**src/rtl/keypad_scan_fifo.sv**
```systemverilog
// ROWS x COLS matrix keypad scanner with per-key debounce, press-event FIFO and bus registers.
// Optional interrupt output and CTRL[2] irq_enable are built when KEYPAD_SCAN_IRQ_EN is defined.
module keypad_scan_fifo #(
  parameter int unsigned ROWS           = 4,
  parameter int unsigned COLS           = 4,
  parameter int unsigned SCAN_DIV       = 1000,
  parameter int unsigned DEBOUNCE_TICKS = 4,
  parameter int unsigned FIFO_DEPTH     = 8
) (
  input  logic            clock,
  input  logic            reset,
  input  logic            Select,
  input  logic            Read_enable,
  input  logic            Write_enable,
  input  logic [3:0]      Address,
  input  logic [15:0]     Write_data,
  output logic [ROWS-1:0] Row,
  input  logic [COLS-1:0] Column,
  output logic [15:0]     Read_data_out
`ifdef KEYPAD_SCAN_IRQ_EN
  ,
  output logic            irq
`endif
);

  localparam int unsigned RW  = $clog2(ROWS);
  localparam int unsigned CLW = $clog2(COLS);
  localparam int unsigned DW  = $clog2(SCAN_DIV);
  localparam int unsigned PW  = $clog2(FIFO_DEPTH);
  localparam int unsigned NW  = PW + 1;

  localparam logic [3:0] DebTarget = 4'(DEBOUNCE_TICKS);

  localparam logic [1:0] StIdle     = 2'd0;
  localparam logic [1:0] StScan     = 2'd1;
  localparam logic [1:0] StDebPress = 2'd2;
  localparam logic [1:0] StHeld     = 2'd3;

  logic [DW-1:0]   div_q, div_d;
  logic            tick;
  logic [1:0]      state_q, state_d;
  logic [RW-1:0]   row_q, row_d;
  logic [CLW-1:0]  col_q, col_d;
  logic [3:0]      deb_q, deb_d, deb_next;
  logic [ROWS-1:0] row_out_q, row_out_d;
  logic            push;
  logic [5:0]      push_code;
  logic            col_any;
  logic [CLW-1:0]  col_low_idx;

  logic            enable_q, enable_d;
  logic            irq_en;
  logic            flush;
  logic            bus_rd, bus_wr, ctrl_wr, pop, status_clr;

  logic [5:0]      mem_q [FIFO_DEPTH];
  logic [PW-1:0]   wr_ptr_q, wr_ptr_d, rd_ptr_q, rd_ptr_d;
  logic [NW-1:0]   count_q, count_d;
  logic            ovf_q, ovf_d;
  logic            do_push, full, wr_ok, ovf_set, not_empty;

  logic [15:0]     rd_q, rd_d, rd_mux;

  logic            unused_wdata;
  assign unused_wdata = ^Write_data[15:2];

  // Bus decode
  assign bus_rd     = Select & Read_enable;
  assign bus_wr     = Select & Write_enable;
  assign ctrl_wr    = bus_wr && (Address == 4'h4);
  assign enable_d   = ctrl_wr ? Write_data[0] : enable_q;
  assign flush      = ctrl_wr & Write_data[1];
  assign not_empty  = (count_q != '0);
  assign pop        = bus_rd && (Address == 4'h0) && not_empty;
  assign status_clr = bus_rd && (Address == 4'h2);

`ifdef KEYPAD_SCAN_IRQ_EN
  logic irq_en_q, irq_en_d, irq_q;
  assign irq_en_d = ctrl_wr ? Write_data[2] : irq_en_q;
  assign irq_en   = irq_en_q;
  assign irq      = irq_q;

  always_ff @(posedge clock or negedge reset) begin
    if (!reset) begin
      irq_en_q <= 1'b0;
      irq_q    <= 1'b0;
    end else begin
      irq_en_q <= irq_en_d;
      irq_q    <= irq_en_q & (not_empty | ovf_q);
    end
  end
`else
  assign irq_en = 1'b0;
`endif

  // Scan divider
  assign tick  = enable_q && (div_q == DW'(SCAN_DIV - 1));
  assign div_d = (!enable_d || tick) ? '0 : div_q + DW'(1);

  // Lowest-indexed low column wins
  always_comb begin
    col_low_idx = '0;
    for (int i = int'(COLS) - 1; i >= 0; i--) begin
      if (!Column[i]) col_low_idx = CLW'(i);
    end
  end
  assign col_any  = ~&Column;
  assign deb_next = deb_q + 4'd1;

  always_comb begin
    state_d   = state_q;
    row_d     = row_q;
    col_d     = col_q;
    deb_d     = deb_q;
    push      = 1'b0;
    push_code = 6'(row_q) * 6'(COLS) + 6'(col_q);
    if (!enable_d) begin
      state_d = StIdle;
      row_d   = '0;
      deb_d   = '0;
    end else if (tick) begin
      unique case (state_q)
        StIdle: begin
          if (col_any) begin
            state_d = StScan;
            row_d   = '0;
          end
        end
        StScan: begin
          if (col_any) begin
            col_d = col_low_idx;
            deb_d = 4'd1;
            if (DEBOUNCE_TICKS == 1) begin
              push      = 1'b1;
              push_code = 6'(row_q) * 6'(COLS) + 6'(col_low_idx);
              state_d   = StHeld;
              deb_d     = '0;
            end else begin
              state_d = StDebPress;
            end
          end else if (row_q == RW'(ROWS - 1)) begin
            state_d = StIdle;
            row_d   = '0;
          end else begin
            row_d = row_q + RW'(1);
          end
        end
        StDebPress: begin
          if (!Column[col_q]) begin
            if (deb_next == DebTarget) begin
              push    = 1'b1;
              state_d = StHeld;
              deb_d   = '0;
            end else begin
              deb_d = deb_next;
            end
          end else begin
            state_d = StScan;
            deb_d   = '0;
          end
        end
        StHeld: begin
          if (Column[col_q]) begin
            if (deb_next == DebTarget) begin
              state_d = StIdle;
              row_d   = '0;
              deb_d   = '0;
            end else begin
              deb_d = deb_next;
            end
          end else begin
            deb_d = '0;
          end
        end
        default: ;
      endcase
    end
  end

  always_comb begin
    if (!enable_d) begin
      row_out_d = '1;
    end else if (state_d == StIdle) begin
      row_out_d = '0;
    end else begin
      row_out_d = ~(ROWS'(1) << row_d);
    end
  end

  // FIFO bookkeeping; flush beats a coincident push
  assign do_push = push && !flush;
  assign full    = (count_q == NW'(FIFO_DEPTH));
  assign wr_ok   = do_push && (!full || pop);
  assign ovf_set = do_push && full && !pop;

  always_comb begin
    wr_ptr_d = wr_ptr_q;
    rd_ptr_d = rd_ptr_q;
    count_d  = count_q;
    if (flush) begin
      wr_ptr_d = '0;
      rd_ptr_d = '0;
      count_d  = '0;
    end else begin
      if (wr_ok) wr_ptr_d = wr_ptr_q + PW'(1);
      if (pop)   rd_ptr_d = rd_ptr_q + PW'(1);
      unique case ({wr_ok, pop})
        2'b10:   count_d = count_q + NW'(1);
        2'b01:   count_d = count_q - NW'(1);
        default: count_d = count_q;
      endcase
    end
    ovf_d = ovf_set ? 1'b1 : (status_clr ? 1'b0 : ovf_q);
  end

  always_comb begin
    unique case (Address)
      4'h0:    rd_mux = not_empty ? {1'b1, 9'b0, mem_q[rd_ptr_q]} : 16'h0000;
      4'h2:    rd_mux = {8'b0, 5'(count_q), (state_q == StHeld), ovf_q, not_empty};
      4'h4:    rd_mux = {13'b0, irq_en, 1'b0, enable_q};
      default: rd_mux = 16'h0000;
    endcase
    rd_d = bus_rd ? rd_mux : rd_q;
  end

  always_ff @(posedge clock) begin
    if (wr_ok) mem_q[wr_ptr_q] <= push_code;
  end

  always_ff @(posedge clock or negedge reset) begin
    if (!reset) begin
      div_q     <= '0;
      state_q   <= StIdle;
      row_q     <= '0;
      col_q     <= '0;
      deb_q     <= '0;
      row_out_q <= '1;
      enable_q  <= 1'b1;
      wr_ptr_q  <= '0;
      rd_ptr_q  <= '0;
      count_q   <= '0;
      ovf_q     <= 1'b0;
      rd_q      <= '0;
    end else begin
      div_q     <= div_d;
      state_q   <= state_d;
      row_q     <= row_d;
      col_q     <= col_d;
      deb_q     <= deb_d;
      row_out_q <= row_out_d;
      enable_q  <= enable_d;
      wr_ptr_q  <= wr_ptr_d;
      rd_ptr_q  <= rd_ptr_d;
      count_q   <= count_d;
      ovf_q     <= ovf_d;
      rd_q      <= rd_d;
    end
  end

  assign Row           = row_out_q;
  assign Read_data_out = rd_q;

endmodule

```
**config.mk**
```make
export PLATFORM = ihp-sg13g2
export DESIGN_NAME = keypad_scan_fifo
export DESIGN_NICKNAME = d
export VERILOG_FILES = /design/src/rtl/keypad_scan_fifo.sv
export SDC_FILE = /design/constraint.sdc
export NUM_CORES = 1
export LEC_CHECK = 0
export BUFFER_PORTS_ARGS = -buffer_cell sg13g2_buf_2
export CORE_ASPECT_RATIO = 1.1
export CORE_MARGIN = 20
export CORE_UTILIZATION = 60
export CTS_CLUSTER_DIAMETER = 100
export CTS_CLUSTER_SIZE = 4
export DETAILED_ROUTE_END_ITERATION = 7
export PLACE_DENSITY = 0.84
export SYNTH_ARGS = -nofsm -noshare
export SYNTH_HDL_FRONTEND = slang
export SYNTH_SLANG_ARGS = --single-unit
```
**constraint.sdc**
```tcl
create_clock -name clock -period 4 [get_ports clock]
set_clock_uncertainty 0.2 [all_clocks]
set_input_delay 0.6 -clock clock [delete_from_list [all_inputs] [get_ports clock]]
set_output_delay 0.6 -clock clock [all_outputs]
set_load 0.01 [all_outputs]
```
# Word level (Yosys, flattened, before mapping)
# Memories as Yosys holds them, arrays and structs flattened.
# Cells that the tools add are included.
dict set report classes {
  n_addsub 8
  mul 0
  div 0
  order_cmp 1
  eq_ne 14
  shifts 1
  n_mux 52
  n_bitwise 5
  n_reduce_logical 26
}
# cell count
set op_table {}
lappend op_table {{16-bit case mux with 3 select lines} 1}
lappend op_table {{2-bit two-way mux} 20}
lappend op_table {{4-bit two-way mux} 9}
lappend op_table {{16-bit two-way mux} 1}
lappend op_table {{3-bit two-way mux} 4}
lappend op_table {{4-bit case mux with 3 select lines} 1}
lappend op_table {{1-bit two-way mux} 11}
lappend op_table {{10-bit by 1-bit adder with 10-bit output, second input constant} 1}
lappend op_table {{10-bit == test, second input constant} 1}
lappend op_table {{10-bit two-way mux} 1}
lappend op_table {{1-bit logical AND} 9}
lappend op_table {{4-bit by 1-bit adder with 4-bit output, second input constant} 2}
lappend op_table {{2-bit == test, second input constant} 4}
lappend op_table {{4-bit by 3-bit == test with 1-bit output, second input constant} 2}
lappend op_table {{2-bit case mux with 4 select lines} 1}
lappend op_table {{4-bit case mux with 2 select lines} 1}
lappend op_table {{4-bit AND reduction} 2}
lappend op_table {{3-bit by 1-bit adder with 3-bit output, second input constant} 2}
lappend op_table {{2-bit case mux with 3 select lines} 1}
lappend op_table {{2-bit nonzero test} 3}
lappend op_table {{4-bit by 2-bit adder with 5-bit output} 1}
lappend op_table {{2-bit by 1-bit == test with 1-bit output, second input constant} 2}
lappend op_table {{4-bit by 2-bit == test with 1-bit output, second input constant} 1}
lappend op_table {{4-bit == test, second input constant} 1}
lappend op_table {{other kinds (18)} 25}
dict set report totals {
  register_bits 52
  latch_bits 0
  ram_bits 40
  romBits 0
  input_bits 29
  out_inout_bits 20
  elab_cells 120
  memories 1
}
# name words width rd rd_clocked_by_memory_dff write_ports line
set memory_table {}
lappend memory_table {mem_q 8 5 1 0 1 56} ;# logic [5:0] mem_q [FIFO_DEPTH];

# Logic depth before layout (Yosys ltp)
# Gate-level depths: netlist (run 1).
dict set report logic_depth {
  word_depth 12
  depth_mapped 10
  ltp_nobuf 6
}

# Least setup slack after synthesis (run 1)
# OpenSTA, ideal clock, no wires.
dict set report synth_timing {
  path_type {input-to-reg}
  from {in Column[3]}
  to {mem mem_q[7][2] (netlist bit)}
  arrival_time_ns 1.850
  slack_ns 1.828
  stages 8
  path_buffers 2
  path_cell_list {mux4_1 > nand2b_2 > nor4_2 > and3_1 > buf_8 > and3_1 > buf_2 > mux2_1}
}
dict set report synth_via {
  elab_chain_len 10
}
# element line
set synth_rtl {}
lappend synth_rtl {{start, declared} 18} ;# input logic [COLS-1:0] Column,
lappend synth_rtl {{1-bit binary-select mux with 2-bit select} 149} ;# if (!Column[col_q]) begin
lappend synth_rtl {{1-bit two-way mux (not written as such)} 149}
lappend synth_rtl {{1-bit two-way mux} 149}
lappend synth_rtl {{1-bit two-way mux} 122} ;# unique case (state_q)
lappend synth_rtl {{1-bit two-way mux} 121} ;# end else if (tick) begin
lappend synth_rtl {{1-bit two-way mux} 117} ;# if (!enable_d) begin
lappend synth_rtl {{1-bit logical AND} 191} ;# assign do_push = push && !flush;
lappend synth_rtl {{1-bit logical AND} 193} ;# assign wr_ok = do_push && (!full || pop);
lappend synth_rtl {{1-bit two-way mux} 227} ;# if (wr_ok) mem_q[wr_ptr_q] <= push_code;
lappend synth_rtl {{1-bit two-way mux (not written as such)} 227}
lappend synth_rtl {{end, declared} 56}
# No other way between the ends. The select of a mux whose other input is x is not followed.

# Worst setup path after layout (run 1)
dict set report layout_timing {
  from {in Column[3]}
  to {mem mem_q[3][0] (netlist bit)}
}
# The elaborated chain is that of the path after synthesis.

==> flow_summary_export.csv, run 1 <==
group,metric,value,unit
clocking,cts.reportedPaths.clkPinSlew,0.03,ns
worst_setup_path,r2r_setup_slack,1.70,ns
logic_synthesis,yosysWarnings,1,
min_path,worstHoldEndpoint,"ovf_q",
global_routing,grt_overflow,0,
detailed_routing,wl_metal4,617,µm
sta,worst_pin_slew,0.7247,ns
global_routing,grt_usage,7.481,%
clocking,clockBufferDepth,2,
place,place.gp.congestion,0.5344,
clocking,root_buffer,"buf_4",
floorplanning,row_count,29,
sta,fmax,422.4,MHz
worst_setup_path,crit_chain,"buf_2 > mux4_1 > nand2b_2 > nor4_2 > and3_1 > buf_1 > nand3_1 > mux2_1",
sta,drv_fanout,1,
detailed_routing,dr.pass1.iters,4,
global_routing,grt_max_degree,17,
finish,drive_gt1_share,10.26,%
finish,fin_cells,458,
worst_setup_path,path_class,"in2reg",
worst_setup_path,slowest_delay,0.36,ns
clocking,cts_made_buffers,17,
clocking,cts_tree,"done",
global_routing,antenna_found_initial,0,
detailed_routing,initialDrtViolationCount,238,
flow_run,drv_cap,0,
worst_setup_path,startpoint_type,"input pin",
detailed_routing,wire_per_inst,25.88,µm
finish,fin_nets,485,
logic_synthesis,synth_cell_types,35,
min_path,min_from,"ovf_q",
sta,period_share,59.18,%
detailed_routing,route.metal3.wl,4801,µm
finish,num_antenna_cells,0,
worst_setup_path,crit_fanout,8,
logic_synthesis,syn_area,7198,µm²
worst_setup_path,rr_endpoint,"mem_q[3][0]",
clocking,clock-sinks,76,
logic_synthesis,seq_area_frac_synth,51.73,%
sta,drv_slew,0,
global_routing,grt_pass1_vias,2940,
worst_setup_path,required,4.01,ns
logic_synthesis,synth_ff_type,"dfrbpq_1",
place,dp_cells,437,
power_and_ir_drop,p_leak,0.2634,µW
logic_synthesis,yosysTopAreaCell,"dfrbpq_1",
min_path,hold_depth,2,
worst_setup_path,cp_slowest_cell,"nor4_2",
clocking,clk_latency,0.34,ns
min_path,hold_class,"reg2reg",
logic_synthesis,synth_top_area_share,51.73,%
logic_synthesis,avgSynthCellArea,18.89,µm²
worst_setup_path,worstPathArrival,2.38,ns
floorplanning,start_util,63.04,%
logic_synthesis,synth.area.mux_share,13.34,%
detailed_routing,wl_metal2,6435,µm
floorplanning,die_area,22370,µm²
clocking,ctsResizeCount,0,
finish,post-route-util,69.93,%
floorplanning,tap_cells,0,
detailed_routing,vias,2960,
floorplanning,core_region_area,11420,µm²
worst_setup_path,cp_num_buf_inv,2,
detailed_routing,viasPerCell,6.463,
detailed_routing,ant_nets,0,
logic_synthesis,yosys.area_share.simple,18.28,%
logic_synthesis,synth_area_leaders,"dfrbpq_1 52%, mux2_1 8.6%, mux4_1 4.8%",
finish,area_delta_synth_final,10.94,%
detailed_routing,routed_wirelength,11850,µm
logic_synthesis,synth_comb_area_leader,"simple AND/OR/NAND/NOR gates",
sta,fin_setup_tns,0,ns
outcome,status,"complete, but fails checks",
sta,hold_slack,0.1023,ns
finish,final_area,7985,µm²
clocking,cts_hold_buf,0,
floorplanning,die_x,144.4,µm
floorplanning,die_h,154.9,µm
sta,hold_viol_final,0,
outcome,failed_checks,"max-fanout violations",
floorplanning,io_pins,49,
detailed_routing,drcViolationCount,0,
place,placed_cell_area,7571,µm²
power_and_ir_drop,power_density,221.9,nW/µm²
sta,slew_headroom,71.10,%
place,port_buffers,26,
clocking,htree_num_levels,4,
sta,rsz0062_at_grt,"no",
place,place_hpwl,8867,µm
logic_synthesis,synth_xor_area_share,3.630,%
worst_setup_path,cp-end-kind,"flip-flop",
sta,setup_viol_count_final,0,
logic_synthesis,syn_inst,381,
worst_setup_path,path_delay_family,"simple AND/OR/NAND/NOR gates",
logic_synthesis,yosys_register_bits,76,
worst_setup_path,reg2reg_depth,7,
clocking,post-cts-setup-buffers,0,
sta,min_period,2.367,ns
global_routing,grt_pass1_wl,18950,µm
logic_synthesis,synth-compound-area-share,7.356,%
worst_setup_path,worstReg2RegStart,"col_q[0]",
power_and_ir_drop,vdd_drop_max,1.864,mV
==> layout make-up <==
type                            instances  area, µm²
Clock buffer                           17      391.9
Clock inverter                          4      21.77
Fill cell                             493       3433
Inverter                               19      103.4
Multi-Input combinational cell        255       3066
Sequential cell                        76       3723
Tie cell                               40      290.3
Timing Repair Buffer                   47      388.3
==> registers in the layout, summed over array words and instances (netlist names), 3 cells and up <==
name           cells
Read_data_out      8
Row                4
count_q            4
deb_q              4
div_q             10
mem_q             32
rd_ptr_q           3
wr_ptr_q           3
==> Yosys cell counts, types with 10 or more instances <==
cell and instances:
a21oi_1 20, buf_1 21, dfrbpq_1 76, inv_1 19
mux2_1 34, nand2_1 20, nand3_1 16, nand4_1 10
nor2_1 30, o21ai_1 20
==> layer usage <==
layer   share of wire, %  global-route usage [%]
Metal5                 0                       0
Metal3                41                   10.56
Metal4               5.2                  0.3782
Metal2                54                   20.40
==> worst max path at each step <==
stage / end / from / cells after the start
5_1_grt: mem_q[3][0] / Column[3] / 8
6_report: mem_q[3][0] / Column[3] / 8
4_1_cts: mem_q[3][0] / Column[3] / 8
2_1_floorplan: mem_q[7][2] / Column[3] / 8
3_3_place_gp: mem_q[3][3] / Column[3] / 8
3_5_place_dp: mem_q[3][0] / Column[3] / 8
==> logic make-up after synthesis <==
logic type             count (synthesis)
other                                  2
buffers and inverters                 48
AND/OR/NAND/NOR                      140
XOR/XNOR                              18
multiplexers                          43
flip-flops                            76
AO/OA/AOI/OAI                         54
==> where the power goes <==
group | switching (µW) | internal [µW] | total, µW
logic | 91.0 | 59.4 | 150
clock network | 192 | 304 | 497
registers | 26.0 | 1100 | 1120
==> through the flow <==
step	power [µW]	worst slack (ns)
finish	1772	1.633
global route	1829	1.505
CTS	1778	1.660
detailed placement	1282	1.334
global placement	1273	1.380
floorplan	1238	1.828
==> placed cells by master, fill, tap and decap left out, drive strengths merged, types with 5 or more instances in the layout <==
| master | count |
|---|---|
| tielo | 8 |
| nand2b | 10 |
| tiehi | 32 |
| a21oi | 20 |
| and2 | 9 |
| xor2 | 9 |
| nand4 | 10 |
| inv | 23 |
| buf | 64 |
| xnor2 | 9 |
| nand2 | 20 |
| o21ai | 20 |
| nand3 | 16 |
| a22oi | 9 |
| nor4 | 10 |
| mux2 | 34 |
| nor3 | 5 |
| dfrbpq | 76 |
| nor2 | 31 |
| nor2b | 8 |
| mux4 | 9 |
| and3 | 8 |
==> worst register-to-register path: stages (launching register included) <==
cell	delay, ns
dfrbpq_1	0.22
mux4_1	0.31
nand2b_2	0.18
nor4_2	0.36
and3_1	0.22
buf_1	0.15
nand3_1	0.31
mux2_1	0.21
(Power assumes the default switching activity.)
==> run 2, diff against run 1 <==
--- a/config.mk
+++ b/config.mk
@@ -8,11 +8,11 @@
 export BUFFER_PORTS_ARGS = -buffer_cell sg13g2_buf_2
 export CORE_ASPECT_RATIO = 1.1
 export CORE_MARGIN = 20
-export CORE_UTILIZATION = 60
+export CORE_UTILIZATION = 58
 export CTS_CLUSTER_DIAMETER = 100
 export CTS_CLUSTER_SIZE = 4
 export DETAILED_ROUTE_END_ITERATION = 7
-export PLACE_DENSITY = 0.84
+export PLACE_DENSITY = 0.81
 export SYNTH_ARGS = -nofsm -noshare
 export SYNTH_HDL_FRONTEND = slang
 export SYNTH_SLANG_ARGS = --single-unit
==> constraint.sdc (replaced) <==
create_clock -name clock -period 2.4 [get_ports clock]
set_clock_uncertainty 0.2 [all_clocks]
set_input_delay 0.36 -clock clock [delete_from_list [all_inputs] [get_ports clock]]
set_output_delay 0.36 -clock clock [all_outputs]
set_load 0.01 [all_outputs]
==> flow_summary_export.csv, run 2 (synthesis results as in run 1) <==
group,metric,value,unit
outcome,status,"complete, but fails checks",
outcome,failed_checks,"max-fanout violations",
clocking,htree_num_levels,4,
detailed_routing,viasPerCell,6.310,
global_routing,metal4_usage,0.06197,%
worst_setup_path,path_class,"reg2reg",
sta,rsz0062_at_grt,"no",
detailed_routing,initialDrtViolationCount,177,
sta,drv_slew,0,
sta,fmax,495.4,MHz
sta,hold_slack,0.02989,ns
worst_setup_path,cp-startpoint,"div_q[5]",
global_routing,grt_pass1_vias,3062,
clocking,root_buffer,"buf_4",
worst_setup_path,worstReg2RegStart,"div_q[5]",
power_and_ir_drop,p_leak,0.2899,µW
floorplanning,io_pins,49,
global_routing,antenna_found_initial,0,
clocking,post-cts-setup-buffers,0,
finish,num_antenna_cells,0,
clocking,cts_made_buffers,17,
finish,n_fill_cell,567,
global_routing,grt_usage,7.147,%
global_routing,gr-usage-metal2,18.53,%
floorplanning,die_x,146.2,µm
detailed_routing,wire_per_inst,24.87,µm
clocking,clock-sinks,76,
min_path,min_from,"Column[0]",
worst_setup_path,startpoint_type,"flip-flop",
finish,fin_nets,489,
global_routing,grt.busiest_layer,"Metal2",
finish,final_area,8014,µm²
finish,area_delta_synth_final,11.34,%
finish,final_cell_mix,"76 x dfrbpq_1, 34 x mux2_1, 32 x tiehi",
sta,min_period,2.019,ns
clocking,ctsResizeCount,0,
min_path,hold_class,"in2reg",
finish,largest_register_ffs,32,
finish,fin_cells,462,
global_routing,grt_overflow,0,
detailed_routing,drcViolationCount,0,
detailed_routing,ant_nets,0,
sta,worst_pin_slew,0.6543,ns
place,pre_cts_ws,0.2603,ns
floorplanning,tap_cells,0,
global_routing,grt_pass1_wl,18960,µm
power_and_ir_drop,vdd_drop_max,3.859,mV
power_and_ir_drop,power_density,368.0,nW/µm²
clocking,cts_hold_buf,0,
detailed_routing,dr.pass1.iters,4,
worst_setup_path,cp-end-kind,"flip-flop",
sta,period_share,84.11,%
worst_setup_path,required,2.42,ns
sta,setup_slack,0.3814,ns
clocking,clockBufferDepth,2,
floorplanning,core_region_area,11980,µm²
sta,drv_fanout,1,
clocking,cts.reportedPaths.clkPinSlew,0.03,ns
global_routing,grt_use_metal3,11.03,%
floorplanning,die_area,22930,µm²
place,dp_cells,441,
detailed_routing,routed_wirelength,11490,µm
place,port_buffers,26,
finish,largest-register,"mem_q",
detailed_routing,vias,2915,
finish,layout_commonest_cell,"dfrbpq_1",
floorplanning,start_util,60.11,%
global_routing,grt_max_degree,17,
floorplanning,row_count,30,
sta,hold_viol_final,0,
clocking,clk_latency,0.33,ns
clocking,cts_tree,"done",
flow_run,drv_cap,0,
floorplanning,die_h,156.8,µm
sta,setup_viol_count_final,0,
place,place_hpwl,8673,µm
place,place.gp.congestion,0.5188,
sta,slew_headroom,73.91,%
place,placed_cell_area,7601,µm²
worst_setup_path,worstPathArrival,2.03,ns
worst_setup_path,crit_fanout,7,
finish,drive_gt1_share,10.17,%
sta,fin_setup_tns,0,ns
[run 2: path summary, 6_finish.rpt]
| path | slack (ns) | to | cells after the start |
|---|---|---|---|
| max | 0.38 | mem_q[1][1] | 7 |
| min | 0.03 | col_q[0] | 3 |
| max reg2reg | 0.38 | mem_q[1][1] | 7 |
| min reg2reg | 0.11 | ovf_q | 2 |
| max in group asynchronous | 1.42 | Read_data_out[0] | 3 |
| min in group asynchronous | 0.05 | div_q[4] | 1 |
[run 2: final cells by class]
class / instances / area, µm² / share of cell area (%)
Multi-Input combinational cell: 255 / 3066 / 38.26
Sequential cell: 76 / 3723 / 46.46
Clock inverter: 4 / 21.77 / 0.2717
Inverter: 19 / 103.4 / 1.290
Timing Repair Buffer: 51 / 417.3 / 5.207
Tie cell: 40 / 290.3 / 3.622
Clock buffer: 17 / 391.9 / 4.890
[run 2: power by group]
part | switching (µW) | internal [µW]
clock network | 325 | 507
logic | 146 | 98.8
registers | 41.8 | 1830
[run 2: worst max-delay path, cell delays in order (launching register included)]
cell,delay (ns)
dfrbpq_1,0.23
nand4_1,0.27
or4_1,0.25
nor2_2,0.14
and3_1,0.23
buf_1,0.14
nand3_1,0.25
mux2_1,0.20
[run 2: layer usage]
layer | routed length [µm] | share of wire, %
Metal3 | 5028 | 44
Metal4 | 412 | 3.6
Metal2 | 6020 | 52
Metal5 | 26 | 0.23
[run 2: per-stage QoR]
stage,util [%],power (µW)
floorplan,-,2063
global placement,63.47,2124
detailed placement,63.47,2132
CTS,66.92,2966
global route,66.92,3049
finish,66.92,2949
